[config.mk]
export PLATFORM = ihp-sg13g2
export DESIGN_NAME = dir_pad_encoder_flat
export DESIGN_NICKNAME = d
export VERILOG_FILES = /design/src/rtl/dir_pad_if.sv /design/src/rtl/dir_pad_encoder.sv /design/src/flat_wrapper.sv
export SDC_FILE = /design/constraint.sdc
export NUM_CORES = 1
export LEC_CHECK = 0
export ABC_AREA = 1
export BUFFER_PORTS_ARGS = -buffer_cell sg13g2_buf_2
export CORE_MARGIN = 20
export CORE_UTILIZATION = 43
export DETAILED_ROUTE_END_ITERATION = 6
export PLACE_DENSITY = 0.68
export SYNTH_ARGS = -nofsm -noshare
export SYNTH_HDL_FRONTEND = slang
export SYNTH_SLANG_ARGS = --single-unit
[constraint.sdc]
create_clock -name clk -period 4.06 [get_ports clk]
set_input_delay 0.203 -clock clk [delete_from_list [all_inputs] [get_ports clk]]
set_output_delay 0.203 -clock clk [all_outputs]
set_load 0.02 [all_outputs]
[src/rtl/dir_pad_if.sv]
// dir_pad_if: button inputs and direction outputs between board pins and snake core
interface dir_pad_if;
  logic [3:0] btn_raw;
  logic [3:0] direction;
  logic [1:0] moveway;
  logic dir_valid;
  logic [3:0] btn_level;
  modport master (output btn_raw, input direction, moveway, dir_valid, btn_level);
  modport slave (input btn_raw, output direction, moveway, dir_valid, btn_level);
endinterface

[src/rtl/dir_pad_encoder.sv]
// dir_pad_encoder: debounced, arbitrated one-hot heading from four buttons; REVERSE_BLOCK_EN drops 180-degree reversals
module dir_pad_encoder #(
  parameter int DEBOUNCE_CYCLES = 500000,
  parameter int CNT_W = 19
) (
  input logic clk,
  input logic clear,
  dir_pad_if.slave pad
);
  typedef enum logic [1:0] {IDLE, PRESS, HELD, REL} st_t;
  localparam logic [CNT_W-1:0] LAST = CNT_W'(DEBOUNCE_CYCLES - 1);
  logic [3:0] s1, s2, pe, level, opp, legal, dir_q;
  logic [1:0] win, mw_q;
  logic dv_q;
  // two-flop synchroniser for the asynchronous buttons
  always_ff @(posedge clk) begin
    if (clear) begin
      s1 <= '0;
      s2 <= '0;
    end else begin
      s1 <= pad.btn_raw;
      s2 <= s1;
    end
  end
  for (genvar g = 0; g < 4; g++) begin : g_db
    st_t st, st_nx;
    logic [CNT_W-1:0] cnt, cnt_nx, inc;
    logic pe_q, lvl;
    assign inc = (cnt == '1) ? cnt : cnt + 1'b1;
    // state, counter and one-cycle press edge on entry to HELD
    always_ff @(posedge clk) begin
      if (clear) begin
        st <= IDLE;
        cnt <= '0;
        pe_q <= 1'b0;
      end else begin
        st <= st_nx;
        cnt <= cnt_nx;
        pe_q <= (st == PRESS) && (st_nx == HELD);
      end
    end
    // debounce transitions: a level is accepted after DEBOUNCE_CYCLES equal samples
    always_comb begin
      st_nx = st;
      cnt_nx = cnt;
      case (st)
        IDLE: if (s2[g]) begin
          st_nx = PRESS;
          cnt_nx = CNT_W'(1);
        end
        PRESS: if (!s2[g]) begin
          st_nx = IDLE;
          cnt_nx = '0;
        end else begin
          cnt_nx = inc;
          if (cnt == LAST) st_nx = HELD;
        end
        HELD: if (!s2[g]) begin
          st_nx = REL;
          cnt_nx = CNT_W'(1);
        end
        default: if (s2[g]) begin
          st_nx = HELD;
          cnt_nx = '0;
        end else begin
          cnt_nx = inc;
          if (cnt == LAST) st_nx = IDLE;
        end
      endcase
    end
    // debounced level is high while held or still confirming a release
    always_comb lvl = (st == HELD) || (st == REL);
    assign pe[g] = pe_q;
    assign level[g] = lvl;
  end
`ifdef REVERSE_BLOCK_EN
  assign opp = {dir_q[0], dir_q[1], dir_q[2], dir_q[3]};
`else
  assign opp = '0;
`endif
  assign legal = pe & ~opp;
  // priority right > left > down > up; bit index doubles as the moveway code
  always_comb win = legal[3] ? 2'd3 : legal[0] ? 2'd0 : legal[1] ? 2'd1 : 2'd2;
  // accept the winning edge one cycle after it appears
  always_ff @(posedge clk) begin
    if (clear) begin
      dir_q <= 4'b1000;
      mw_q <= 2'b11;
      dv_q <= 1'b0;
    end else begin
      dv_q <= |legal;
      if (|legal) begin
        dir_q <= 4'b0001 << win;
        mw_q <= win;
      end
    end
  end
  assign pad.direction = dir_q;
  assign pad.moveway = mw_q;
  assign pad.dir_valid = dv_q;
  assign pad.btn_level = level;
endmodule

[src/flat_wrapper.sv]
// flat-port wrapper written by rule: the top's interface ports become plain ports
module dir_pad_encoder_flat 
#(
  parameter int DEBOUNCE_CYCLES = 500000,
  parameter int CNT_W = 19
)
  (clk, clear, pad_btn_raw, pad_direction, pad_moveway, pad_dir_valid, pad_btn_level);
  dir_pad_if pad_i ();
  input logic clk;
  input logic clear;
  input wire logic [$bits(pad_i.btn_raw)-1:0] pad_btn_raw;
  output wire logic [$bits(pad_i.direction)-1:0] pad_direction;
  output wire logic [$bits(pad_i.moveway)-1:0] pad_moveway;
  output wire logic [$bits(pad_i.dir_valid)-1:0] pad_dir_valid;
  output wire logic [$bits(pad_i.btn_level)-1:0] pad_btn_level;
  assign pad_i.btn_raw = pad_btn_raw;
  assign pad_direction = pad_i.direction;
  assign pad_moveway = pad_i.moveway;
  assign pad_dir_valid = pad_i.dir_valid;
  assign pad_btn_level = pad_i.btn_level;
  dir_pad_encoder #(.DEBOUNCE_CYCLES(DEBOUNCE_CYCLES), .CNT_W(CNT_W)) u_core (.clk(clk), .clear(clear), .pad(pad_i));
endmodule
# Yosys cells after proc, flatten, opt, wreduce, memory -nomap -nowiden
# Index checks and enable logic that the tools add are counted.
# word_totals
wordCells	126
register_bits	103
inputBits	6
output_inout_bits	11
# op_classes
shifts	1
n_eq_ne	32
n_addsub	4
reduce_logical	17
mux	55
# ops
operator	count
$mux W19	20
$pmux W19 S3	4
$eq A19 B19 Y1 const B	8
$add A19 B1 Y19 const B	4
$mux W2	27
$eq A2 B2 Y1 const B	12
$pmux W2 S3	4
$eq A2 B1 Y1 const B	4
$logic_not A2 Y1	4
$ne A2 B1 Y1 const B	4
$ne A2 B2 Y1 const B	4
$reduce_and A2 Y1	4
$logic_and A1 B1 Y1	4
$logic_or A1 B1 Y1	4
$reduce_or A4 Y1	1
$shl A1 B2 Y4 const A	1

# Logic depth before layout (Yosys ltp)
# Gate-level depths: netlist of run 1.
# logic_depth
depth_word	6
mapped_depth	16
ltp_nobuf	15

# Worst setup path before layout of run 1
# OpenSTA, ideal clock, no wires.
# synth_timing
kind	reg2reg
startpoint	register u_core.g_db[2].cnt[0]
endpoint	register u_core.g_db[2].cnt[4]
period_less_slack_ps	1739
n_path_buf	2
setup_slack_ps	2321
t_required_ps	3934
arrival_ps	1613
setup_time_ps	126
path_stages_with_launch	17
cell_sequence	dfrbpq_1 nand3_1 nor2b_2 nand2_2 nor3_2 nand2_2 nor2b_1 nand2_1 nor2b_2 nand2_2 nor3_2 nand2_2 nor2b_2 buf_4 buf_8 o21ai_1 a21oi_1
# synth_between
elab_chain_cells	4
elab_cells_between_ends	6
cone_classes	add/sub: 1; eq/ne: 1; mux: 4
# synth_lines
item	line_no	source
start, declared	dir_pad_encoder.sv:27	logic [CNT_W-1:0] cnt, cnt_nx, inc;
start signal, assigned	dir_pad_encoder.sv:38	cnt <= cnt_nx;
$add A19 B1 Y19 / $eq A19 B19 Y1 (equally long branches)	dir_pad_encoder.sv:29	assign inc = (cnt == '1) ? cnt : cnt + 1'b1;
$mux W19 *	dir_pad_encoder.sv:29	
$mux W19, on equally long branches	dir_pad_encoder.sv:62, dir_pad_encoder.sv:51	
$pmux W19 S3 *	dir_pad_encoder.sv:46	case (st)
# Every way passes the cells marked *; elsewhere a longest branch is shown, timed or not.
# A chain may end at the register's enable or synchronous reset.

# Final worst setup path of run 1
# layout_timing
startpoint	register u_core.g_db[1].cnt[0]
endpoint	register u_core.g_db[1].cnt[11]
# layout_between
elab_chain_cells	4
elab_cells_between_ends	6
cone_classes	add/sub: 1; eq/ne: 1; mux: 4
# layout_lines
item	line_no
start, declared	dir_pad_encoder.sv:27
start signal, assigned	dir_pad_encoder.sv:38
$add A19 B1 Y19 / $eq A19 B19 Y1 (equally long branches)	dir_pad_encoder.sv:29
$mux W19 *	dir_pad_encoder.sv:29
$mux W19, on equally long branches	dir_pad_encoder.sv:62, dir_pad_encoder.sv:51
$pmux W19 S3 *	dir_pad_encoder.sv:46
# Marked as above.

==> results.txt, run 1 <==
width of the chip: 195 um
static leakage power: 0.748 uW
share of total power consumed by net switching: 0.143
Seq/Total Area, Yosys: 0.488
Initial Utilization: 0.443
number of violations of the max-capacitance limit: 0
Synth-to-Final Area Change: 15.3%
kind of end point of the critical path: flop
top layer used by detailed routing: Metal4
part of the cycle the worst path needs: 0.539
Placeable Area: 0.0234 mm^2
fmax: 0.457 GHz
Critical Path RT: 4230 ps
CP max stage cell: sg13g2_nand4_1
peak supply drop: 14.7 mV
fraction of layout instances using a drive strength above 1: 0.0698
leading cell type by number of instances after synthesis: sg13g2_nand2_1
number of buffers added on ports: 16
hold-fix buffers at CTS: 0
CP cell instances: nand3_1 -> nor2b_2 -> nand2_2 -> nor2b_2 -> nand3_1 -> nor3_2 -> nand4_1 -> nor2_2 -> nand2b_2 -> nor2_2 -> buf_1 -> o21ai_1 -> a21oi_1
unrepaired setup endpoints after global routing: no
via count of the routed design: 4,458
Synth top area share: 0.488
register share of total power: 0.596
average wire per cell in the routed design: 17.4 um
H-tree depth: 4
clock tree from TritonCTS: done
final period demand of the worst path: 2190 ps
wire length on Metal4: 212 um
number of placed cells counting well taps: 819
final weighted congestion of routability-driven global placement: 0.489
Clock Pin Slew Worst Setup and Hold Paths: 30 ps
Final Net Count: 844
clock tree root buffer cell: sg13g2_buf_8
Total Die Area: 0.0381 mm^2
die outline height: 195 um
Cell Pwr Density: 194 mW/mm^2
internal power: 1980 uW
via count of the first global-routing pass: 4,580
clock sink count: 103
Area contributors post-synth: sg13g2_dfrbpq_1, sg13g2_nand2_1, sg13g2_a21oi_1
Post-CTS Resized: 0
worst-skew pair later-pin latency: 300 ps
Post CTS Setup Buffer Count: 0
maximum number of pins on one net before global-route repair: 17
Crit path buffers/inverters: 1
Syn. warnings: 1
DRT Wirelength: 14,700 um
highest fanout seen on the critical path: 8
family with the most delay on the worst path: simple AND/OR/NAND/NOR gates
Avg Synthesized Cell Area: 14.7 um^2
Slew @ Worst Pin: 290 ps
Hold Fails Final Rpt: 0
part of the power in the clock network: 0.386
average via count per standard cell: 5.28
Post-Route Setup TNS: 0 ps
placement row count: 40
number of remaining DRC errors: 0
endpoints failing setup: 0
skew final: 6.62 ps
detailed-router iteration count before antenna repair: 4
Detailed Route Iter0 Violations: 198
Post-Syn Area: 0.0103 mm^2
Routed Metal2 length: 8000 um
data arrival time at the worst-slack endpoint: 2360 ps
kind of start point of the critical path: flop
final HPWL from detailed placement: 11,100 um
Post-Synthesis Cells: 702
cell type contributing the most total cell area after synthesis: sg13g2_dfrbpq_1
Final Non-Filler Cells: 845
net switching component of the power: 331 uW
ANT cells: 0
global-route usage over all layers: 0.0548
max-fanout violation count: 1
number of pins with negative max-slew slack in the final report: 0
first-pass GRT wire length: 25,400 um
power share of the combinational group: 0.018
initial antenna violation count: 0
peak per-stage delay on the critical path: 240 ps
maximum clock insertion buffer count: 2
violations in the final reports: max-fanout violations
Metal3 routed wirelength: 6490 um
Hold/Removal Path Class: input pin to flop
most used flip-flop cell after synthesis: sg13g2_dfrbpq_1
Cell variety after synth: 26
result of the run: finished with violations
max-slew headroom at the worst pin: 0.884
type of the worst setup path: flop to flop
most used standard cells in the synthesized netlist: sg13g2_nand2_1, sg13g2_dfrbpq_1, sg13g2_a21oi_1, sg13g2_inv_1, sg13g2_o21ai_1
total clock buffers created by CTS: 17
number of tap instances: 0
Remaining Overflow, GRT: 0
Final ANT Viol Nets: 0
I/O pins: 17
flip-flop and latch count after synthesis: 103
[power by group through the flow]
stage | logic, uW | registers, uW | clock network (uW)
global placement | 41.2 | 1390 | 0
CTS | 41.4 | 1380 | 920
global route | 49.2 | 1380 | 955
floorplan | 30.3 | 1390 | 0
finish | 41.9 | 1380 | 892
detailed placement | 41.1 | 1390 | 0
[cell families after synthesis]
group,synth area share
and+or+nand+nor,0.241
AOI/OAI and AO/OA,0.138
other,0.000701
DFF,0.488
xor gates and xnor gates,0.0631
buffers and inverters,0.0689
[through the flow]
stage | util | power [uW] | hold slack, ps | cell area, um^2 | setup slack, ps
2_1_floorplan | - | 1420 | 246 | 11100 | 2320
3_3_place_gp | 0.476 | 1430 | 249 | 11100 | 1970
3_5_place_dp | 0.476 | 1430 | 253 | 11100 | 1860
4_1_cts | 0.511 | 2340 | 28.8 | 11900 | 1840
5_1_grt | 0.511 | 2380 | 21.6 | 11900 | 1570
6_report | 0.511 | 2310 | 55.6 | 11900 | 1870
[cell usage in the layout (no fill, tap or decap), types with 20 or more instances in the layout]
cell             netlist  routed
sg13g2_a21oi_1        94      94
sg13g2_buf_1          27      35
sg13g2_dfrbpq_1      103     103
sg13g2_inv_1          66      75
sg13g2_nand2_1       145     145
sg13g2_nand3_1        23      23
sg13g2_nor2_1         37      37
sg13g2_nor2b_1        20      20
sg13g2_o21ai_1        61      61
sg13g2_tiehi           1     103
sg13g2_xnor2_1        32      32
[per-layer routing]
metal | vias up | GRT usage
Metal3 | 34 | 0.0889
Metal4 | 0 | 0
Metal1 | 2551 | -
Metal2 | 1873 | 0.136
Metal5 | - | 0
[sequential cells by signal, indices dropped and copies added, names as in the netlist]
name                  count
u_core.g_db.cnt          76
u_core.g_db.pe_q          4
u_core.pad.moveway        2
u_core.s1                 4
u_core.pad.direction      4
u_core.g_db.st            8
u_core.s2                 4
u_core.pad.dir_valid      1
[final cells by class]
type	instances	area (um^2)
Inverter	66	359
Clock inverter	9	49.0
Sequential cell	103	5050
Clock buffer	17	749
Multi-Input combinational cell	496	4580
Fill cell	1408	11400
Tie cell	103	748
Timing Repair Buffer	51	399
[path summary, 6_finish.rpt]
check / to / slack (ps) / depth (start not counted) / from
worst max register to register: u_core.g_db[1].cnt[11]$_SDFFE_PP0P_ / 1870 / 13 / u_core.g_db[1].cnt[0]$_SDFFE_PP0P_
worst max-delay path: u_core.g_db[1].cnt[11]$_SDFFE_PP0P_ / 1870 / 13 / u_core.g_db[1].cnt[0]$_SDFFE_PP0P_
worst min-delay path: u_core.s1[1]$_SDFF_PP0_ / 60 / 2 / pad_btn_raw[1]
worst min register to register: u_core.s2[2]$_SDFF_PP0_ / 260 / 1 / u_core.s1[2]$_SDFF_PP0_
(Power assumes the default switching activity.)
==> run 2, diff against run 1 <==
- ABC_AREA: 1 -> 0
- PLACE_DENSITY: 0.68 -> 0.7
- clock period: 4.06 -> 1.8 ns (I/O delays scaled with it)
==> run 2 against run 1 <==
The flow still finishes with violations (max-fanout violations). Sequential share of layout area fell by 2.4 points. Synthesized cell count rose by 7.7%. Sequential power rose by 130%. Critical path depth fell by 7. Sequential cell count did not move. Worst hold slack improved by 210 ps. Worst setup slack got worse by 1500 ps. First-iteration DRC count rose by 36%. Critical path type unchanged. Critical endpoint is now u_core.g_db[3].cnt[1]$_SDFFE_PP0P_. Largest power group unchanged.
==> results.txt, run 2 <==
placement row count: 41 (+2.5%)
H-tree depth: 4 (unchanged)
area of the multi-input gates: 0.00525 mm^2 (+15%)
DRT Wirelength: 19,100 um (+30%)
global-route usage over all layers: 0.0656 (+0.0108)
area taken by flip-flops and latches: 0.00505 mm^2 (unchanged)
number of tap instances: 0 (unchanged)
final HPWL from detailed placement: 13,900 um (+26%)
register with the highest flop count: u_core.g_db.cnt
CP cell instances: and4_1 -> nand2_2 -> nor4_2 -> buf_8 -> o21ai_1 -> a21oi_1
setup slack after layout: 335 ps (-1540 ps)
Post-Route Setup TNS: 0 ps (unchanged)
peak supply drop: 9.86 mV (-33%)
Seq/Total Area, Yosys: 0.451 (-0.0368)
static leakage power: 0.811 uW (+8.5%)
Synth-to-Final Area Change: 12.9%
I/O pins: 17 (unchanged)
number of buffers added on ports: 16 (unchanged)
internal reg-to-reg setup slack: 330 ps (-1540 ps)
worst-skew pair later-pin latency: 300 ps (about the same)
initial antenna violation count: 0 (unchanged)
top flop regs: u_core.g_db.cnt (76), u_core.g_db.st (8)
final weighted congestion of routability-driven global placement: 0.474 (-3.0%)
average wire per cell in the routed design: 21.5 um (+24%)
Post CTS Setup Buffer Count: 0 (unchanged)
CP max stage cell: sg13g2_nor4_2
Slew @ Worst Pin: 439 ps (+149 ps)
Remaining Overflow, GRT: 0 (unchanged)
fraction of layout instances using a drive strength above 1: 0.0596 (-0.0102)
commonest cells after routing, fill and taps aside: sg13g2_dfrbpq_1, sg13g2_tiehi, sg13g2_o21ai_1, sg13g2_a21oi_1, sg13g2_nor2_1
clock tree root buffer cell: sg13g2_buf_8
first-pass GRT wire length: 31,500 um (+24%)
fmax: 0.683 GHz (+49%)
via count of the routed design: 5,562 (+25%)
average via count per standard cell: 6.26 (+19%)
Placeable Area: 0.0249 mm^2 (+6.6%)
Post-CTS Resized: 0 (unchanged)
Cell Pwr Density: 417 mW/mm^2 (+120%)
kind of end point of the critical path: flop
Total Die Area: 0.0405 mm^2 (+6.5%)
Initial Utilization: 0.449 (+0.00637)
Hold Fails Final Rpt: 0 (unchanged)
via count of the first global-routing pass: 5,479 (+20%)
max-slew headroom at the worst pin: 0.825 (-0.0593)
most used flip-flop cell after synthesis: sg13g2_dfrbpq_1
Area contributors post-synth: sg13g2_dfrbpq_1, sg13g2_o21ai_1, sg13g2_a21oi_1
Syn. warnings: 1 (unchanged)
Metal3 routed wirelength: 8430 um (+30%)
pre-CTS setup slack: 353 ps (-1500 ps)
maximum clock insertion buffer count: 2 (unchanged)
Final ANT Viol Nets: 0 (unchanged)
highest fanout seen on the critical path: 8 (unchanged)
Hold/Removal Path Class: flop to flop
die outline height: 201 um (+3.2%)
violations in the final reports: max-fanout violations
ANT cells: 0 (unchanged)
number of pins with negative max-slew slack in the final report: 0 (unchanged)
Final Net Count: 888 (+5.2%)
endpoints failing setup: 0 (unchanged)
unrepaired setup endpoints after global routing: no
max-fanout violation count: 1 (unchanged)
Post-Syn Area: 0.0112 mm^2 (+8.2%)
final period demand of the worst path: 1470 ps (-722 ps)
flip-flop and latch count after synthesis: 103 (unchanged)
clock sink count: 103 (unchanged)
Routed Metal2 length: 10,000 um (+25%)
number of remaining DRC errors: 0 (unchanged)
data arrival time at the worst-slack endpoint: 1630 ps (-730 ps)
Detailed Route Iter0 Violations: 270 (+36%)
Filler cells: 1,479 (+5.0%)
hold-fix buffers at CTS: 5 (+5)
type of the worst setup path: flop to flop
number of violations of the max-capacitance limit: 0 (unchanged)
maximum number of pins on one net before global-route repair: 17 (unchanged)
Avg Synthesized Cell Area: 14.8 um^2 (+0.44%)
Clock Pin Slew Worst Setup and Hold Paths: 30 ps (about the same)
Cell variety after synth: 33 (+27%)
detailed-router iteration count before antenna repair: 4 (unchanged)
width of the chip: 201 um (+3.2%)
Post-Synthesis Cells: 756 (+7.7%)
part of the cycle the worst path needs: 0.814 (+0.275)
total clock buffers created by CTS: 17 (unchanged)
result of the run: finished with violations
peak per-stage delay on the critical path: 410 ps (+170 ps)
cell type contributing the most total cell area after synthesis: sg13g2_dfrbpq_1
most used standard cells in the synthesized netlist: sg13g2_dfrbpq_1, sg13g2_o21ai_1, sg13g2_a21oi_1, sg13g2_nor2_1, sg13g2_nand2_1
wire length on Metal4: 668 um (+220%)
leading cell type by number of instances after synthesis: sg13g2_dfrbpq_1
skew final: 4.03 ps (-2.60 ps)
kind of start point of the critical path: flop
Critical Path RT: 1970 ps (-2260 ps)
clock tree from TritonCTS: done
Synth top area share: 0.451 (-0.0368)
max FFs per register: 76 (unchanged)
run 2: cell types whose count changed in the layout (fill, tap and decap cells not counted), sizes merged, moves of 9 or more:
cell	previous run	this run
inv	75	44
and4	0	12
and2	1	24
nor4	12	26
xor2	13	4
nand4	14	31
xnor2	32	1
nand2b	5	24
nand2	151	59
o21ai	61	100
buf	68	82
nor2	42	58
nor3	20	30
a221oi	0	12
run 2: area by class of cell:
type / instances / share of cell area
multi-input cells: 552 / 0.416
flip-flops and latches: 103 / 0.399
clock buffers: 17 / 0.0593
tie cells: 103 / 0.0591
repair buffers: 70 / 0.0478
inverters: 35 / 0.0151
clock inverters: 9 / 0.00388
run 2: stage by stage:
step                 util  hold WS, ps  instance area, um^2  total power [uW]  cells
global placement    0.472          243                11800              3260    858
detailed placement  0.472          246                11800              3260    858
CTS                 0.507          266                12600              5310    889
floorplan               -          180                11900              3240    858
global route        0.507          272                12600              5420    889
finish              0.507          264                12600              5280    889
run 2: worst paths after layout:
path,start,endpoint,depth (start not counted)
worst max register to register,u_core.g_db[3].cnt[2]$_SDFFE_PP0P_,u_core.g_db[3].cnt[1]$_SDFFE_PP0P_,6
worst min register to register,u_core.s1[2]$_SDFF_PP0_,u_core.s2[2]$_SDFF_PP0_,1
worst min-delay path,u_core.s1[2]$_SDFF_PP0_,u_core.s2[2]$_SDFF_PP0_,1
worst max-delay path,u_core.g_db[3].cnt[2]$_SDFFE_PP0P_,u_core.g_db[3].cnt[1]$_SDFFE_PP0P_,6
run 2: logic make-up (layout without fill, tap and decap cells):
logic type / Yosys count / in the layout / synth area share
and+or+nand+nor: 318 / 318 / 0.263
AOI/OAI and AO/OA: 227 / 227 / 0.197
DFF: 103 / 103 / 0.451
buffers and inverters: 100 / 131 / 0.0791
xor gates and xnor gates: 5 / 5 / 0.00648
muxes: 2 / 2 / 0.00324
other: 1 / 103 / 0.000648
run 2: worst max-delay path: cells and delay by family (launching register included):
| family | cells | cell delay (ps) |
|---|---|---|
| AND/OR/NAND/NOR | 3 | 780 |
| AO/OA/AOI/OAI | 2 | 140 |
| flip-flops | 1 | 210 |
| buffers and inverters | 1 | 190 |
run 2: power by group:
group | switching (uW) | internal, uW
Sequential | 8.63 | 3100
Combinational | 92.3 | 40.5
Clock | 685 | 1350
Total | 786 | 4490
run 2: per-layer routing:
metal | part of all wire | up-vias | track usage
Metal1 | - | 2908 | -
Metal2 | 0.52 | 2496 | 0.167
Metal3 | 0.44 | 158 | 0.103
Metal4 | 0.035 | 0 | 0
Metal5 | 0 | - | 0
==> run 3, diff against run 2 <==
- clock period: 1.8 -> 1.3 ns (I/O delays scaled with it)
==> run 3 against run 2 <==
The run still ends with max-fanout violations unresolved. Core utilization grew 2.4 points. Sequential power rose by 39%. Global-route usage grew 0.17 points. Maximum frequency rose by 17%. Wire length increased by 4.4%. Clock skew increased by 0.67 ps. Sequential share of layout area shrank 1.7 points. Sequential cell count unchanged. Final area up 4.8%. Critical path type unchanged. Critical endpoint is now u_core.g_db[1].cnt[15]$_SDFFE_PP0P_.
==> results.txt, run 3 (synthesis gave the netlist of run 2 again) <==
die outline height: 201 um (unchanged)
register share of total power: 0.590 (about the same)
number of buffers added on ports: 16 (unchanged)
Clock Pin Slew Worst Setup and Hold Paths: 30 ps (about the same)
kind of start point of the critical path: flop
static leakage power: 0.783 uW (-3.4%)
via count of the first global-routing pass: 5,668 (+3.4%)
area taken by flip-flops and latches: 0.00506 mm^2 (+0.25%)
CP cell instances: and4_2 -> nand4_1 -> nor2_2 -> nand4_1 -> a221oi_1
first-pass GRT wire length: 32,500 um (+3.1%)
final weighted congestion of routability-driven global placement: 0.476 (+0.42%)
detailed-router iteration count before antenna repair: 4 (unchanged)
Synth-to-Final Area Change: 18.4%
unrepaired setup endpoints after global routing: yes
Crit path buffers/inverters: 0 (-1)
commonest cells after routing, fill and taps aside: sg13g2_tiehi, sg13g2_o21ai_1, sg13g2_buf_1, sg13g2_dfrbpq_1, sg13g2_a21oi_1
data arrival time at the worst-slack endpoint: 1420 ps (-210 ps)
skew final: 4.70 ps (+0.670 ps)
total clock buffers created by CTS: 17 (unchanged)
Post-Route Setup TNS: 0 ps (unchanged)
max-fanout violation count: 1 (unchanged)
most frequent CP cell: sg13g2_nand4_1
DRT Wirelength: 20,000 um (+4.4%)
register with the highest flop count: u_core.g_db.cnt
global-route usage over all layers: 0.0673 (+0.00168)
width of the chip: 201 um (unchanged)
CP max stage cell: sg13g2_and4_2
Slew @ Worst Pin: 324 ps (-115 ps)
Remaining Overflow, GRT: 0 (unchanged)
Placeable Area: 0.0249 mm^2 (unchanged)
Hold/Removal Path Class: input pin to flop
max-slew headroom at the worst pin: 0.871 (+0.0458)
via count of the routed design: 5,765 (+3.6%)
final HPWL from detailed placement: 14,800 um (+6.5%)
number of pins with negative max-slew slack in the final report: 0 (unchanged)
total power of the final layout: 7310 uW (+39%)
max FFs per register: 76 (unchanged)
Filler cells: 1,449 (-2.0%)
I/O pins: 17 (unchanged)
H-tree depth: 4 (unchanged)
Critical Path RT: 1460 ps (-510 ps)
peak per-stage delay on the critical path: 240 ps (-170 ps)
share of total power consumed by net switching: 0.148 (-0.000929)
maximum clock insertion buffer count: 2 (unchanged)
fmax: 0.796 GHz (+17%)
family with the most delay on the worst path: simple AND/OR/NAND/NOR gates
Hold Fails Final Rpt: 0 (unchanged)
fraction of layout instances using a drive strength above 1: 0.0888 (+0.0292)
power share of the combinational group: 0.027 (+0.002)
net switching component of the power: 1080 uW (+38%)
violations in the final reports: max-fanout violations
initial antenna violation count: 0 (unchanged)
commonest non-fill, non-tap cell in the layout: sg13g2_tiehi
clock sink count: 103 (unchanged)
number of violations of the max-capacitance limit: 0 (unchanged)
clock tree from TritonCTS: done
number of remaining DRC errors: 0 (unchanged)
Final Net Count: 956 (+7.7%)
Cell Pwr Density: 552 mW/mm^2 (+32%)
maximum number of pins on one net before global-route repair: 17 (unchanged)
top flop regs: u_core.g_db.cnt (76), u_core.g_db.st (8)
number of tap instances: 0 (unchanged)
Initial Utilization: 0.449 (unchanged)
type of the worst setup path: flop to flop
Detailed Route Iter0 Violations: 353 (+31%)
final cell utilization of the core: 0.532 (+0.0244)
kind of end point of the critical path: flop
part of the cycle the worst path needs: 0.967 (+0.153)
final period demand of the worst path: 1260 ps (-208 ps)
Total Die Area: 0.0405 mm^2 (unchanged)
area of the multi-input gates: 0.00530 mm^2 (+0.93%)
clock tree root buffer cell: sg13g2_buf_8
part of the power in the clock network: 0.383 (-0.002)
peak supply drop: 11.8 mV (+20%)
placement row count: 41 (unchanged)
average wire per cell in the routed design: 20.8 um (-3.1%)
internal power: 6230 uW (+39%)
tightest hold margin: 65.6 ps (-198 ps)
worst-skew pair later-pin latency: 300 ps (about the same)
ANT cells: 0 (unchanged)
average via count per standard cell: 6.02 (-3.7%)
endpoints failing setup: 0 (unchanged)
Final ANT Viol Nets: 0 (unchanged)
result of the run: finished with violations
highest fanout seen on the critical path: 5 (-3)
## run 3: changes by cell type in the layout (fill, tap and decap cells not counted), moves of 2 or more
cell,before,now
sg13g2_nor4_2,3,5
sg13g2_nand2_1,55,53
sg13g2_and4_2,0,2
sg13g2_nand2_2,4,6
sg13g2_dfrbpq_2,0,7
sg13g2_buf_4,0,6
sg13g2_dfrbpq_1,103,96
sg13g2_and4_1,12,10
sg13g2_nor4_1,23,21
sg13g2_buf_1,45,98
sg13g2_buf_2,19,29
## run 3: per-stage QoR
step           area (um^2)  setup WS (ps)  std cells
6_report             13200           43.4        957
5_1_grt              13200          -53.9        957
4_1_cts              13000           6.17        938
3_5_place_dp         12100           21.8        908
3_3_place_gp         12100           57.6        908
2_1_floorplan        11900           59.1        858
## run 3: power by group through the flow
stage | registers (uW) | clock network, uW | logic (uW)
CTS | 4310 | 2870 | 190
floorplan | 4350 | 0 | 136
global placement | 4350 | 0 | 181
global route | 4310 | 2980 | 227
detailed placement | 4350 | 0 | 182
finish | 4310 | 2800 | 199
## run 3: cell type report
type | count | area share
repair buffers | 138 | 0.0868
flip-flops and latches | 103 | 0.382
multi-input cells | 552 | 0.400
tie cells | 103 | 0.0564
inverters | 35 | 0.0144
clock buffers | 17 | 0.0566
clock inverters | 9 | 0.00370
## run 3: layer usage
layer	wire (um)	up-vias	track usage	part of all wire
Metal3	8560	135	0.105	0.43
Metal1	-	3050	-	-
Metal5	37	-	0	0.0019
Metal2	10800	2578	0.170	0.54
Metal4	560	2	0.00132	0.028
## run 3: worst paths after layout
kind / end / cells past startpoint / slack [ps] / from
max: u_core.g_db[1].cnt[15]$_SDFFE_PP0P_ / 5 / 40 / u_core.g_db[1].cnt[2]$_SDFFE_PP0P_
min: u_core.g_db[3].cnt[12]$_SDFFE_PP0P_ / 3 / 70 / clear
max reg2reg: u_core.g_db[1].cnt[15]$_SDFFE_PP0P_ / 5 / 40 / u_core.g_db[1].cnt[2]$_SDFFE_PP0P_
min reg2reg: u_core.s2[2]$_SDFF_PP0_ / 1 / 260 / u_core.s1[2]$_SDFF_PP0_
## run 3: timing repair
item	CTS	global route
setup endpoints to repair	0	59
hold buffers	4	0
gates resized for setup	0	28
hold endpoints to repair	4	0
setup buffers	0	19
## run 3: tightest hold or removal path, delay by kind of cell
| kind | cells | cell delay (ps) |
|---|---|---|
| buffers and inverters | 2 | 230 |
| AOI/OAI and AO/OA | 1 | 40 |
